[src/rtl/rom_y_reader_pkg.sv]
// Shared ROM_Y geometry and reader FSM encoding.
// Imported by rom_y_reader and by anything else that talks to ROM_Y.
package rom_y_reader_pkg;

   localparam int ROM_ADDR_WIDTH = 6;
   localparam int ROM_DATA_WIDTH = 16;
   localparam int ROM_MEM_SIZE   = 64;

   typedef enum logic [1:0] {
      ST_IDLE  = 2'd0,
      ST_RUN   = 2'd1,
      ST_DRAIN = 2'd2
   } rd_state_e;

   // Next word address, wrapping at the end of the ROM even if it is not a power of two.
   function automatic logic [ROM_ADDR_WIDTH-1:0] next_addr(input logic [ROM_ADDR_WIDTH-1:0] a);
      return (a == ROM_ADDR_WIDTH'(ROM_MEM_SIZE - 1)) ? '0 : a + ROM_ADDR_WIDTH'(1);
   endfunction

endpackage

[src/rtl/rom_rd_fifo.sv]
// Synchronous output FIFO with registered head word (first word visible the cycle after its write).
// Simultaneous push and pop on a full buffer is legal and keeps occupancy.
module rom_rd_fifo #(
   parameter int DEPTH = 4,
   parameter int WIDTH = 16
) (
   input  logic                     CK,
   input  logic                     RST_N,
   input  logic                     push,
   input  logic [WIDTH-1:0]         wdata,
   input  logic                     pop,
   output logic [WIDTH-1:0]         rdata,
   output logic                     valid,
   output logic [$clog2(DEPTH):0]   count
);

   localparam int PW = $clog2(DEPTH);

   logic [WIDTH-1:0] mem [DEPTH];
   logic [PW-1:0]    wr_ptr;
   logic [PW-1:0]    rd_ptr;
   logic [PW-1:0]    rd_ptr_d;
   logic [PW:0]      count_d;
   logic [PW:0]      remain;
   logic             do_push;
   logic             do_pop;

   // NOTE: every signal assigned in always_comb gets a value first, so no latch can be inferred.
   always_comb begin
      do_pop   = pop && valid;
      do_push  = push && ((count != (PW+1)'(DEPTH)) || do_pop);
      remain   = count - (PW+1)'(do_pop);
      count_d  = remain + (PW+1)'(do_push);
      rd_ptr_d = do_pop ? rd_ptr + PW'(1) : rd_ptr;
   end

   // NOTE: state registers use non-blocking assignments so all flops update from pre-edge values.
   always_ff @(posedge CK or negedge RST_N) begin
      if (!RST_N) begin
         wr_ptr <= '0;
         rd_ptr <= '0;
         count  <= '0;
         valid  <= 1'b0;
         rdata  <= '0;
      end else begin
         if (do_push) wr_ptr <= wr_ptr + PW'(1);
         rd_ptr <= rd_ptr_d;
         count  <= count_d;
         valid  <= (count_d != '0);
         // An empty-after-pop buffer takes the incoming word straight into the head register.
         if (do_push && (remain == '0)) rdata <= wdata;
         else if (count_d != '0)        rdata <= mem[rd_ptr_d];
      end
   end

   // NOTE: storage is not reset; valid/count guard every read, so its power-up contents never escape.
   always_ff @(posedge CK) begin
      if (do_push) mem[wr_ptr] <= wdata;
   end

endmodule

[src/rtl/rom_y_reader.sv]
// Burst reader: streams len words from ROM_Y starting at base_addr onto a valid/ready port.
// Optional macro ROM_Y_RD_STALL_CNT_EN enables the saturating backpressure counter stall_cnt.
module rom_y_reader
   import rom_y_reader_pkg::*;
#(
   parameter int FIFO_DEPTH = 4
) (
   input  logic                      CK,
   input  logic                      RST_N,
   input  logic                      start,
   input  logic [ROM_ADDR_WIDTH-1:0] base_addr,
   input  logic [ROM_ADDR_WIDTH:0]   len,
   output logic                      busy,
   output logic                      done,
   output logic [ROM_ADDR_WIDTH-1:0] rom_a,
   output logic                      rom_oe,
   input  logic [ROM_DATA_WIDTH-1:0] rom_q,
   output logic [ROM_DATA_WIDTH-1:0] y_data,
   output logic                      y_valid,
   input  logic                      y_ready,
   output logic                      y_last,
   output logic [15:0]               stall_cnt
);

   localparam int CW = $clog2(FIFO_DEPTH) + 1;

   rd_state_e                 state_q, state_d;
   logic [ROM_ADDR_WIDTH-1:0] addr_q;
   logic [ROM_ADDR_WIDTH:0]   issue_left_q;
   logic [ROM_ADDR_WIDTH:0]   out_left_q;
   logic                      pend_q;
   logic [CW-1:0]             fifo_count;
   logic [CW:0]               occupancy;
   logic                      accept;
   logic                      issue;
   logic                      xfer;
   logic                      last_xfer;

   // Words buffered plus reads still travelling through the ROM pipeline.
   assign occupancy = (CW+1)'(fifo_count) + (CW+1)'(pend_q) + (CW+1)'(rom_oe);
   assign xfer      = y_valid && y_ready;
   assign busy      = (state_q != ST_IDLE);
   assign y_last    = y_valid && (out_left_q == (ROM_ADDR_WIDTH+1)'(1));

   always_ff @(posedge CK or negedge RST_N) begin
      if (!RST_N) state_q <= ST_IDLE;
      else        state_q <= state_d;
   end

   always_comb begin
      state_d   = state_q;
      accept    = 1'b0;
      issue     = 1'b0;
      last_xfer = 1'b0;
      case (state_q)
         ST_IDLE: begin
            accept = start;
            if (start && (len != '0)) state_d = ST_RUN;
         end
         ST_RUN: begin
            issue = (occupancy < (CW+1)'(FIFO_DEPTH));
            if (issue && (issue_left_q == (ROM_ADDR_WIDTH+1)'(1))) state_d = ST_DRAIN;
         end
         ST_DRAIN: begin
            last_xfer = xfer && (out_left_q == (ROM_ADDR_WIDTH+1)'(1));
            if (last_xfer) state_d = ST_IDLE;
         end
         default: state_d = ST_IDLE;
      endcase
   end

   always_ff @(posedge CK or negedge RST_N) begin
      if (!RST_N) begin
         addr_q       <= '0;
         issue_left_q <= '0;
         out_left_q   <= '0;
         rom_a        <= '0;
         pend_q       <= 1'b0;
         rom_oe       <= 1'b0;
         done         <= 1'b0;
      end else begin
         if (accept && (len != '0)) begin
            addr_q       <= base_addr;
            issue_left_q <= len;
            out_left_q   <= len;
         end
         if (issue) begin
            rom_a        <= addr_q;
            addr_q       <= next_addr(addr_q);
            issue_left_q <= issue_left_q - (ROM_ADDR_WIDTH+1)'(1);
         end
         if (xfer) out_left_q <= out_left_q - (ROM_ADDR_WIDTH+1)'(1);
         // ROM latches the address one edge after issue; OE covers the following cycle.
         pend_q <= issue;
         rom_oe <= pend_q;
         done   <= (accept && (len == '0)) || last_xfer;
      end
   end

   rom_rd_fifo #(
      .DEPTH (FIFO_DEPTH),
      .WIDTH (ROM_DATA_WIDTH)
   ) u_fifo (
      .CK    (CK),
      .RST_N (RST_N),
      .push  (rom_oe),
      .wdata (rom_q),
      .pop   (y_ready),
      .rdata (y_data),
      .valid (y_valid),
      .count (fifo_count)
   );

`ifdef ROM_Y_RD_STALL_CNT_EN
   logic [15:0] stall_q;

   always_ff @(posedge CK or negedge RST_N) begin
      if (!RST_N)                                           stall_q <= '0;
      else if (accept)                                      stall_q <= '0;
      else if (y_valid && !y_ready && (stall_q != 16'hFFFF)) stall_q <= stall_q + 16'd1;
   end

   assign stall_cnt = stall_q;
`else
   assign stall_cnt = '0;
`endif

endmodule
[config.mk]
export PLATFORM = asap7
export DESIGN_NAME = rom_y_reader
export DESIGN_NICKNAME = d
export VERILOG_FILES = /design/src/rtl/rom_y_reader_pkg.sv /design/src/rtl/rom_rd_fifo.sv /design/src/rtl/rom_y_reader.sv
export SDC_FILE = /design/constraint.sdc
export NUM_CORES = 1
export LEC_CHECK = 0
export ABC_AREA = 1
export ABC_CLOCK_PERIOD_IN_PS = 900
export BUFFER_PORTS_ARGS = -buffer_cell BUFx3_ASAP7_75t_R
export CAP_MARGIN = 20
export CELL_PAD_IN_SITES_DETAIL_PLACEMENT = 0
export CELL_PAD_IN_SITES_GLOBAL_PLACEMENT = 2
export CORE_ASPECT_RATIO = 1.1
export CORE_MARGIN = 2
export CORE_UTILIZATION = 40
export CORNER = TC
export DETAILED_ROUTE_END_ITERATION = 8
export GPL_TIMING_DRIVEN = 0
export PLACE_DENSITY_LB_ADDON = 0.1
export SYNTH_ARGS = -nofsm -noshare
export SYNTH_HDL_FRONTEND = slang
export SYNTH_SLANG_ARGS = --single-unit
[constraint.sdc]
# times in ps, capacitances in fF
create_clock -name CK -period 900 [get_ports CK]
set_input_delay 90 -clock CK [delete_from_list [all_inputs] [get_ports CK]]
set_output_delay 90 -clock CK [all_outputs]
set_load 2 [all_outputs]
==> run summary, run 1 <==
- placed wire-length estimate: 1.593 mm
- actual slew at the worst max-slew pin: 184.8 ps
- die width: 19.03 um
- iteration count of the initial detailed-routing pass: 4
- vias in the first global route: 6339
- clock tree from TritonCTS: built
- detailed-route DRC error count: 0
- number of I/O pins: 76
- clock latency on the worst-skew pair: 84 ps
- number of setup buffers added after CTS: 0
- antenna-violating nets left: 0
- Hold Slack: 28.28 ps
- initial core utilization: 41.03%
- M4 wire length: 100 um
- critical path arrival: 442 ps
- Critical Path RT: 962 ps
- detailed-route wire length: 2.007 mm
- net count reported at finish: 930
- Reg area: 39.51 um^2
- Gate Count Post-Synth: 750
- Core Rows: 60
- fraction of post-synthesis cell area in the top cell type by area: 20.97%
- first-pass GRT wire length: 3.283 mm
- clock period minus final worst setup slack: 380.8 ps
- worst-case register-to-register setup slack: 519 ps
- number of register bits inferred by synthesis: 119
- post-route setup TNS: 0 ps
- GP Congestion: 0.5637
- Final Setup Violations: 0
- Tcrit/Tclk final: 42.31%
- Num Clock Sinks: 119
- CTS HTree Levels: 4
- total placed cells including tap cells: 998
- routed wirelength normalized by instance count: 1.950 um
- routed length on M2: 810 um
- class of the tightest hold or removal check: in2reg
- pin count of the biggest net entering global routing: 56
- CP Max Fanout: 10
- status: completed
- worst rel slew slack: 42.25%
- Vias/cell: 6.273
- worst voltage drop across the vdd grid: 2302 uV
- floorplan die area: 390.8 um^2
- Core Box Area: 242.3 um^2
- fraction of layout instances using a drive strength above 1: 23.98%
- Post-CTS Hold Fix Bufs: 0
- largest cells by area after synthesis: DFFASRHQNx1_ASAP7_75t_R (21%), DFFHQNx1_ASAP7_75t_R (19%), OAI21x1_ASAP7_75t_R (7.0%)
- total count of hold-check failures in the final report: 0
- number of gates resized after CTS: 0
- clock transition at the registers of the reported paths: 15 ps
- Max Transition Viols Final: 0
- Critical Path End Type: flip-flop
- floorplan die height: 20.53 um
- number of synthesis warnings: 1
- critical path class: reg2reg
- M3 wire length: 1.043 mm
- number of fill cells: 1295
- gr usage total: 6.403%
- leakage power figure: 85.17 nW
- root buffer selected by CTS: BUFx4_ASAP7_75t_R
- max-cap check violation count: 0
- total grt overflow: 0
- largest buffer count on any clock path: 2
- cell type with the largest total area after synthesis: DFFASRHQNx1_ASAP7_75t_R
- fraction of the yosys area taken by sequential cells: 39.74%
- count of buffers inserted at the top-level ports: 59
- post-synthesis instance area: 99.42 um^2
- CTS buffer count: 17
- maximum achievable frequency: 2626 MHz
- setup skew after layout: 5.513 ps
- vias after detailed routing: 6455
- Critical Path Start Type: flip-flop
- area occupied by multi-input gates: 50.65 um^2
- unrepaired setup endpoints after global routing: no
- cell area power density: 9526 nW/um^2
- Inserted Diodes: 0
- DRC marker count from the first detailed-route iteration: 84
- Synth Area per Inst: 0.1326 um^2
- area overhead of the layout relative to synthesis: 17.29%
- post-route non-filler standard cell count: 1029
- count of distinct cell types in the synthesized netlist: 39
Yosys cell counts (all sizes together):
cell type	count
AOI22	2
AND2	10
AOI21	41
BUF	53
OA211	1
NOR2	83
NAND2	72
OR4	2
AOI211	2
AO21	51
OAI21	60
DFFASRHQN	55
INV	107
DFFHQN	64
AOI221	1
OA21	39
XOR2	12
AND3	25
NAND3	18
TIEHI	1
OAI22	4
AO32	1
AO22	4
TIELO	1
NOR3	33
OR3	5
AND4	1
OR2	2
metrics by stage:
step	utilization [%]	power, mW	instance area [um^2]	setup slack [ps]
detailed placement	45.85	0.9350	111.1	499.2
global placement	45.85	0.9301	111.1	501.5
CTS	48.12	1.121	116.6	517.8
floorplan	-	0.8468	102.4	547.6
global route	48.12	1.159	116.6	502.2
finish	48.12	1.111	116.6	519.2
path summary, 6_finish.rpt:
kind	from	end	depth (start not counted)
max in group asynchronous	RST_N	u_fifo.rdata[3]	1
min in group asynchronous	RST_N	rom_a[4]	1
min reg2reg	pend_q	rom_oe	1
max reg2reg	u_fifo.count[0]	u_fifo.rdata[7]	10
min	base_addr[1]	addr_q[1]	3
max	u_fifo.count[0]	u_fifo.rdata[7]	10
critical path, cell delays in order, from the launching register on:
cell                     delay [ps]
DFFASRHQNx1_ASAP7_75t_R          78
INVx1_ASAP7_75t_R                42
OAI21x1_ASAP7_75t_R              26
NAND2x1_ASAP7_75t_R              20
NOR2x1_ASAP7_75t_R               18
NAND2x2_ASAP7_75t_R              35
OR2x2_ASAP7_75t_R                29
BUFx2_ASAP7_75t_R                32
BUFx3_ASAP7_75t_R                39
AOI21x1_ASAP7_75t_R              18
OAI21x1_ASAP7_75t_R              14
power by group:
| part | switching, mW | internal (mW) | total, mW |
|---|---|---|---|
| registers | 0.0583 | 0.290 | 0.348 |
| logic | 0.327 | 0.250 | 0.577 |
| clock network | 0.0661 | 0.119 | 0.185 |
metal layers:
layer  GRT usage (%)  up-vias  share of wire [%]
M7                 0        -                  0
M6                 0        0                  0
M5             1.578        0                2.6
M4             1.652       69                5.0
M3             13.62      240                 52
M2             14.11     3516                 40
M1                 -     2630                  -
registers in the layout (all words and copies together), names as in the netlist:
signal and count:
u_fifo.count 3, u_fifo.valid 1, u_fifo.rd_ptr 2, done 1, addr_q 6, u_fifo.rdata 16
u_fifo.wr_ptr 2, rom_a 6, issue_left_q 7, state_q 2, out_left_q 7, rom_oe 1
u_fifo.mem 64, pend_q 1
final cells by class:
cell class	instances	share of cell area [%]
plain buffers	53	3.713
clock buffers	26	4.414
clock inverters	5	0.3126
inverters	107	4.151
multi-input cells	469	43.44
flip-flops and latches	119	33.88
well taps	120	3.001
tie cells	71	2.663
repair buffers	59	4.426
cells in the final DEF, fill, tap and decap left out, drive strengths merged:
master | Yosys | final
AND2 | 10 | 10
AND3 | 25 | 25
AND4 | 1 | 1
AO21 | 51 | 51
AO22 | 4 | 4
AO32 | 1 | 1
AOI21 | 41 | 41
AOI211 | 2 | 2
AOI22 | 2 | 2
AOI221 | 1 | 1
BUF | 53 | 138
DFFASRHQN | 55 | 55
DFFHQN | 64 | 64
INV | 107 | 112
NAND2 | 72 | 72
NAND3 | 18 | 18
NOR2 | 83 | 83
NOR3 | 33 | 33
OA21 | 39 | 39
OA211 | 1 | 1
OAI21 | 60 | 60
OAI22 | 4 | 4
OR2 | 2 | 2
OR3 | 5 | 5
OR4 | 2 | 2
TIEHI | 1 | 55
TIELO | 1 | 16
XOR2 | 12 | 12
kinds of logic (layout without fill, tap and decap cells):
group,Yosys count,in the layout,share of synthesized area (%)
xor+xnor,12,12,1.936
simple gates,251,251,26.47
compound gates,206,206,22.54
buf+inv,160,250,9.224
other cells,2,71,0.08799
flops,119,119,39.74
Power figures use the tool's default switching activity.
==> run 2, diff against run 1 <==
--- a/config.mk
+++ b/config.mk
@@ -6,14 +6,14 @@
 export NUM_CORES = 1
 export LEC_CHECK = 0
 export ABC_AREA = 1
-export ABC_CLOCK_PERIOD_IN_PS = 900
+export ABC_CLOCK_PERIOD_IN_PS = 330
 export BUFFER_PORTS_ARGS = -buffer_cell BUFx3_ASAP7_75t_R
 export CAP_MARGIN = 20
 export CELL_PAD_IN_SITES_DETAIL_PLACEMENT = 0
 export CELL_PAD_IN_SITES_GLOBAL_PLACEMENT = 2
 export CORE_ASPECT_RATIO = 1.1
 export CORE_MARGIN = 2
-export CORE_UTILIZATION = 40
+export CORE_UTILIZATION = 36
 export CORNER = TC
 export DETAILED_ROUTE_END_ITERATION = 8
 export GPL_TIMING_DRIVEN = 0
==> constraint.sdc (replaced) <==
# times in ps, capacitances in fF
create_clock -name CK -period 330 [get_ports CK]
set_input_delay 33 -clock CK [delete_from_list [all_inputs] [get_ports CK]]
set_output_delay 33 -clock CK [all_outputs]
set_load 2 [all_outputs]
==> run 2 against run 1 <==
Global-route usage grew 0.23 points. Critical endpoint is now u_fifo.rdata[11]. Non-clock buffer count grew 76. Combinational power grew to 2.9 times the previous value. Hold slack lost 23 ps. Critical path depth grew 1. Sequential share of layout area shrank 2.2 points. Critical path type unchanged. Sequential power grew to 2.7 times the previous value. Register-to-register slack lost 510 ps.
==> run summary, run 2 (same netlist as run 1, synthesis figures left out) <==
- cell area power density: 25960 nW/um^2, +170%
- maximum achievable frequency: 3113 MHz, +19%
- die width: 19.84 um, +4.3%
- clock power share: 19.2%, +2.5 points
- cell internal power dissipation: 1.952 mW, +200%
- Critical Path End Type: flip-flop
- CP Max Fanout: 10, unchanged
- CP peak stage delay: 60 ps, -18 ps
- sequential share of power: 29.3%, -2.1 points
- clock tree from TritonCTS: built
- total grt overflow: 0, unchanged
- largest reg by FF count: u_fifo.mem
- leakage power figure: 95.07 nW, +12%
- Placed Instance Area: 111.5 um^2, +0.38%
- Critical Path Start Type: flip-flop
- CP delay by family, top: buffers and inverters
- pin count of the biggest net entering global routing: 43, -23%
- Core Box Area: 268.2 um^2, +11%
- max-cap check violation count: 0, unchanged
- Tcrit/Tclk final: 97.34%, +55 points
- post-layout utilization of the core: 46.48%, -1.6 points
- area overhead of the layout relative to synthesis: 25.40%
- detailed-route wire length: 2.272 mm, +13%
- GP Congestion: 0.5546, -1.6%
- most common cell after layout, fill and taps aside: BUFx2_ASAP7_75t_R
- root buffer selected by CTS: BUFx4_ASAP7_75t_R
- biggest regs: u_fifo.mem: 64 flops, u_fifo.rdata: 16 flops
- iteration count of the initial detailed-routing pass: 2, -2
- vias after detailed routing: 6900, +6.9%
- Inserted Diodes: 0, unchanged
- actual slew at the worst max-slew pin: 203.8 ps, +18.99 ps
- class of the tightest hold or removal check: in2reg
- placed wire-length estimate: 1.686 mm, +5.8%
- clock transition at the registers of the reported paths: 16 ps, about the same
- floorplan die height: 21.43 um, +4.4%
- total count of hold-check failures in the final report: 0, unchanged
- floorplan die area: 425.2 um^2, +8.8%
- total power after layout: 3.237 mW, +190%
- proportion of power drawn by combinational gates: 51.5%, -0.5 points
- CP max-delay cell: DFFASRHQNx1_ASAP7_75t_R
- initial core utilization: 37.07%, -4.0 points
- detailed-route DRC error count: 0, unchanged
- CTS HTree Levels: 4, unchanged
- vias in the first global route: 6662, +5.1%
- critical path class: reg2reg
- net switching power: 1.284 mW, +180%
- most frequent cells in the layout: BUFx2_ASAP7_75t_R (98), INVx1_ASAP7_75t_R (97), BUFx3_ASAP7_75t_R (82), NOR2x1_ASAP7_75t_R (78), NAND2x1_ASAP7_75t_R (69)
- DRC marker count from the first detailed-route iteration: 59, -30%
- global routing usage on M4: 1.585%, -0.067 points
- worst voltage drop across the vdd grid: 8333 uV, +260%
- global routing M2 resource utilization: 14.70%, +0.59 points
- routed length on M2: 899 um, +11%
- Core Rows: 63, +5.0%
- gr usage total: 6.628%, +0.23 points
- M4 wire length: 153 um, +53%
- CTS buffer count: 17, unchanged
- Final Setup Violations: 0, unchanged
- clock period minus final worst setup slack: 321.2 ps, -59.56 ps
- M3 layer usage reported by global route: 13.99%, +0.37 points
- Vias/cell: 6.205, -1.1%
- routed wirelength normalized by instance count: 2.043 um, +4.8%
- switching fraction of total power: 39.68%, -0.96 points
- critical path arrival: 383 ps, -60 ps
- Max Transition Viols Final: 0, unchanged
- setup skew after layout: 6.290 ps, +0.7773 ps
- gr busiest metal: M2
- Critical path buffers and inverters: 4, +1
- count of buffers inserted at the top-level ports: 59, unchanged
- Critical Path RT: 392 ps, -570 ps
- final cell area excluding filler cells: 124.7 um^2, +6.9%
- unrepaired setup endpoints after global routing: no
- Num Clock Sinks: 119, unchanged
- total placed cells including tap cells: 1004, +0.60%
- first-pass GRT wire length: 3.585 mm, +9.2%
- largest buffer count on any clock path: 2, unchanged
- post-route setup TNS: 0 ps, unchanged
- clock latency on the worst-skew pair: 84 ps, about the same
- post-route non-filler standard cell count: 1112, +8.1%
- status: completed
- worst rel slew slack: 36.31%, -5.9 points
- M3 wire length: 1.155 mm, +11%
- fraction of layout instances using a drive strength above 1: 30.73%, +6.7 points
- net count reported at finish: 1006, +8.2%
- max FFs per register: 64, unchanged
- antenna-violating nets left: 0, unchanged
- number of I/O pins: 76, unchanged
- list of cells traversed by the critical path: BUFx6f -> INVx6 -> NAND2x2 -> BUFx3 -> NAND2x1 -> BUFx2 -> AND3x1 -> OAI21x1 -> NAND2x1 -> AOI21x1 -> OAI21x1
[run 2: cell count changes in the layout (fill, tap and decap cells not counted), sizes merged]
cell     change
BUF         +74
CKINVDC      +1
INV          +2
[run 2: final timing paths]
check | endpoint | slack, ps | from | depth (start not counted)
setup / recovery | u_fifo.rdata[11] | 9 | u_fifo.valid | 11
hold / removal | addr_q[3] | 5 | base_addr[3] | 5
setup reg to reg | u_fifo.rdata[11] | 9 | u_fifo.valid | 11
hold reg to reg | rom_oe | 49 | pend_q | 1
max in group asynchronous | u_fifo.rdata[1] | 229 | RST_N | 5
min in group asynchronous | pend_q | 19 | RST_N | 5
[run 2: what timing repair did]
item,4_1_cts,5_1_grt
endpoints found under the hold margin,149,1
pin swaps,6,2
hold buffers,55,1
setup buffers,12,8
setup endpoints to repair,23,49
gates resized for setup,1,9
[run 2: stage by stage]
| step | hold slack, ps | worst slack [ps] |
|---|---|---|
| final | 5.071 | 8.771 |
| after global routing | 0.7621 | 0.2019 |
| after CTS | 0.7418 | -9.844 |
| after detailed placement | 53.39 | -38.82 |
| after global placement | 54.08 | -35.17 |
| after floorplan | 11.84 | -2.195 |
[run 2: worst register-to-register path, stage by stage (launching register included)]
cell and delay (ps):
DFFASRHQNx1_ASAP7_75t_R 60, BUFx6f_ASAP7_75t_R 26, INVx6_ASAP7_75t_R 13, NAND2x2_ASAP7_75t_R 18
BUFx3_ASAP7_75t_R 27, NAND2x1_ASAP7_75t_R 20, BUFx2_ASAP7_75t_R 49, AND3x1_ASAP7_75t_R 36
OAI21x1_ASAP7_75t_R 12, NAND2x1_ASAP7_75t_R 15, AOI21x1_ASAP7_75t_R 13, OAI21x1_ASAP7_75t_R 13
[run 2: cell type report]
cell class | count | area (um^2)
clock inverters | 8 | 0.9185
well taps | 126 | 3.674
multi-input cells | 469 | 50.71
plain buffers | 53 | 4.636
repair buffers | 135 | 10.99
inverters | 107 | 4.928
clock buffers | 24 | 6.197
tie cells | 71 | 3.106
fillers | 1421 | 143.5
flip-flops and latches | 119 | 39.51
[run 2: per-layer routing]
layer	up-vias	share of wire (%)
M6	0	0
M3	256	51
M5	0	2.7
M7	-	0
M1	2783	-
M4	54	6.7
M2	3807	40
[run 2: power groups by stage]
stage	Clock [mW]	Combinational, mW	Sequential (mW)
2_1_floorplan	0	1.37	0.948
3_3_place_gp	0	1.59	0.963
3_5_place_dp	0	1.61	0.963
4_1_cts	0.630	1.66	0.951
5_1_grt	0.644	1.76	0.962
6_report	0.621	1.67	0.949
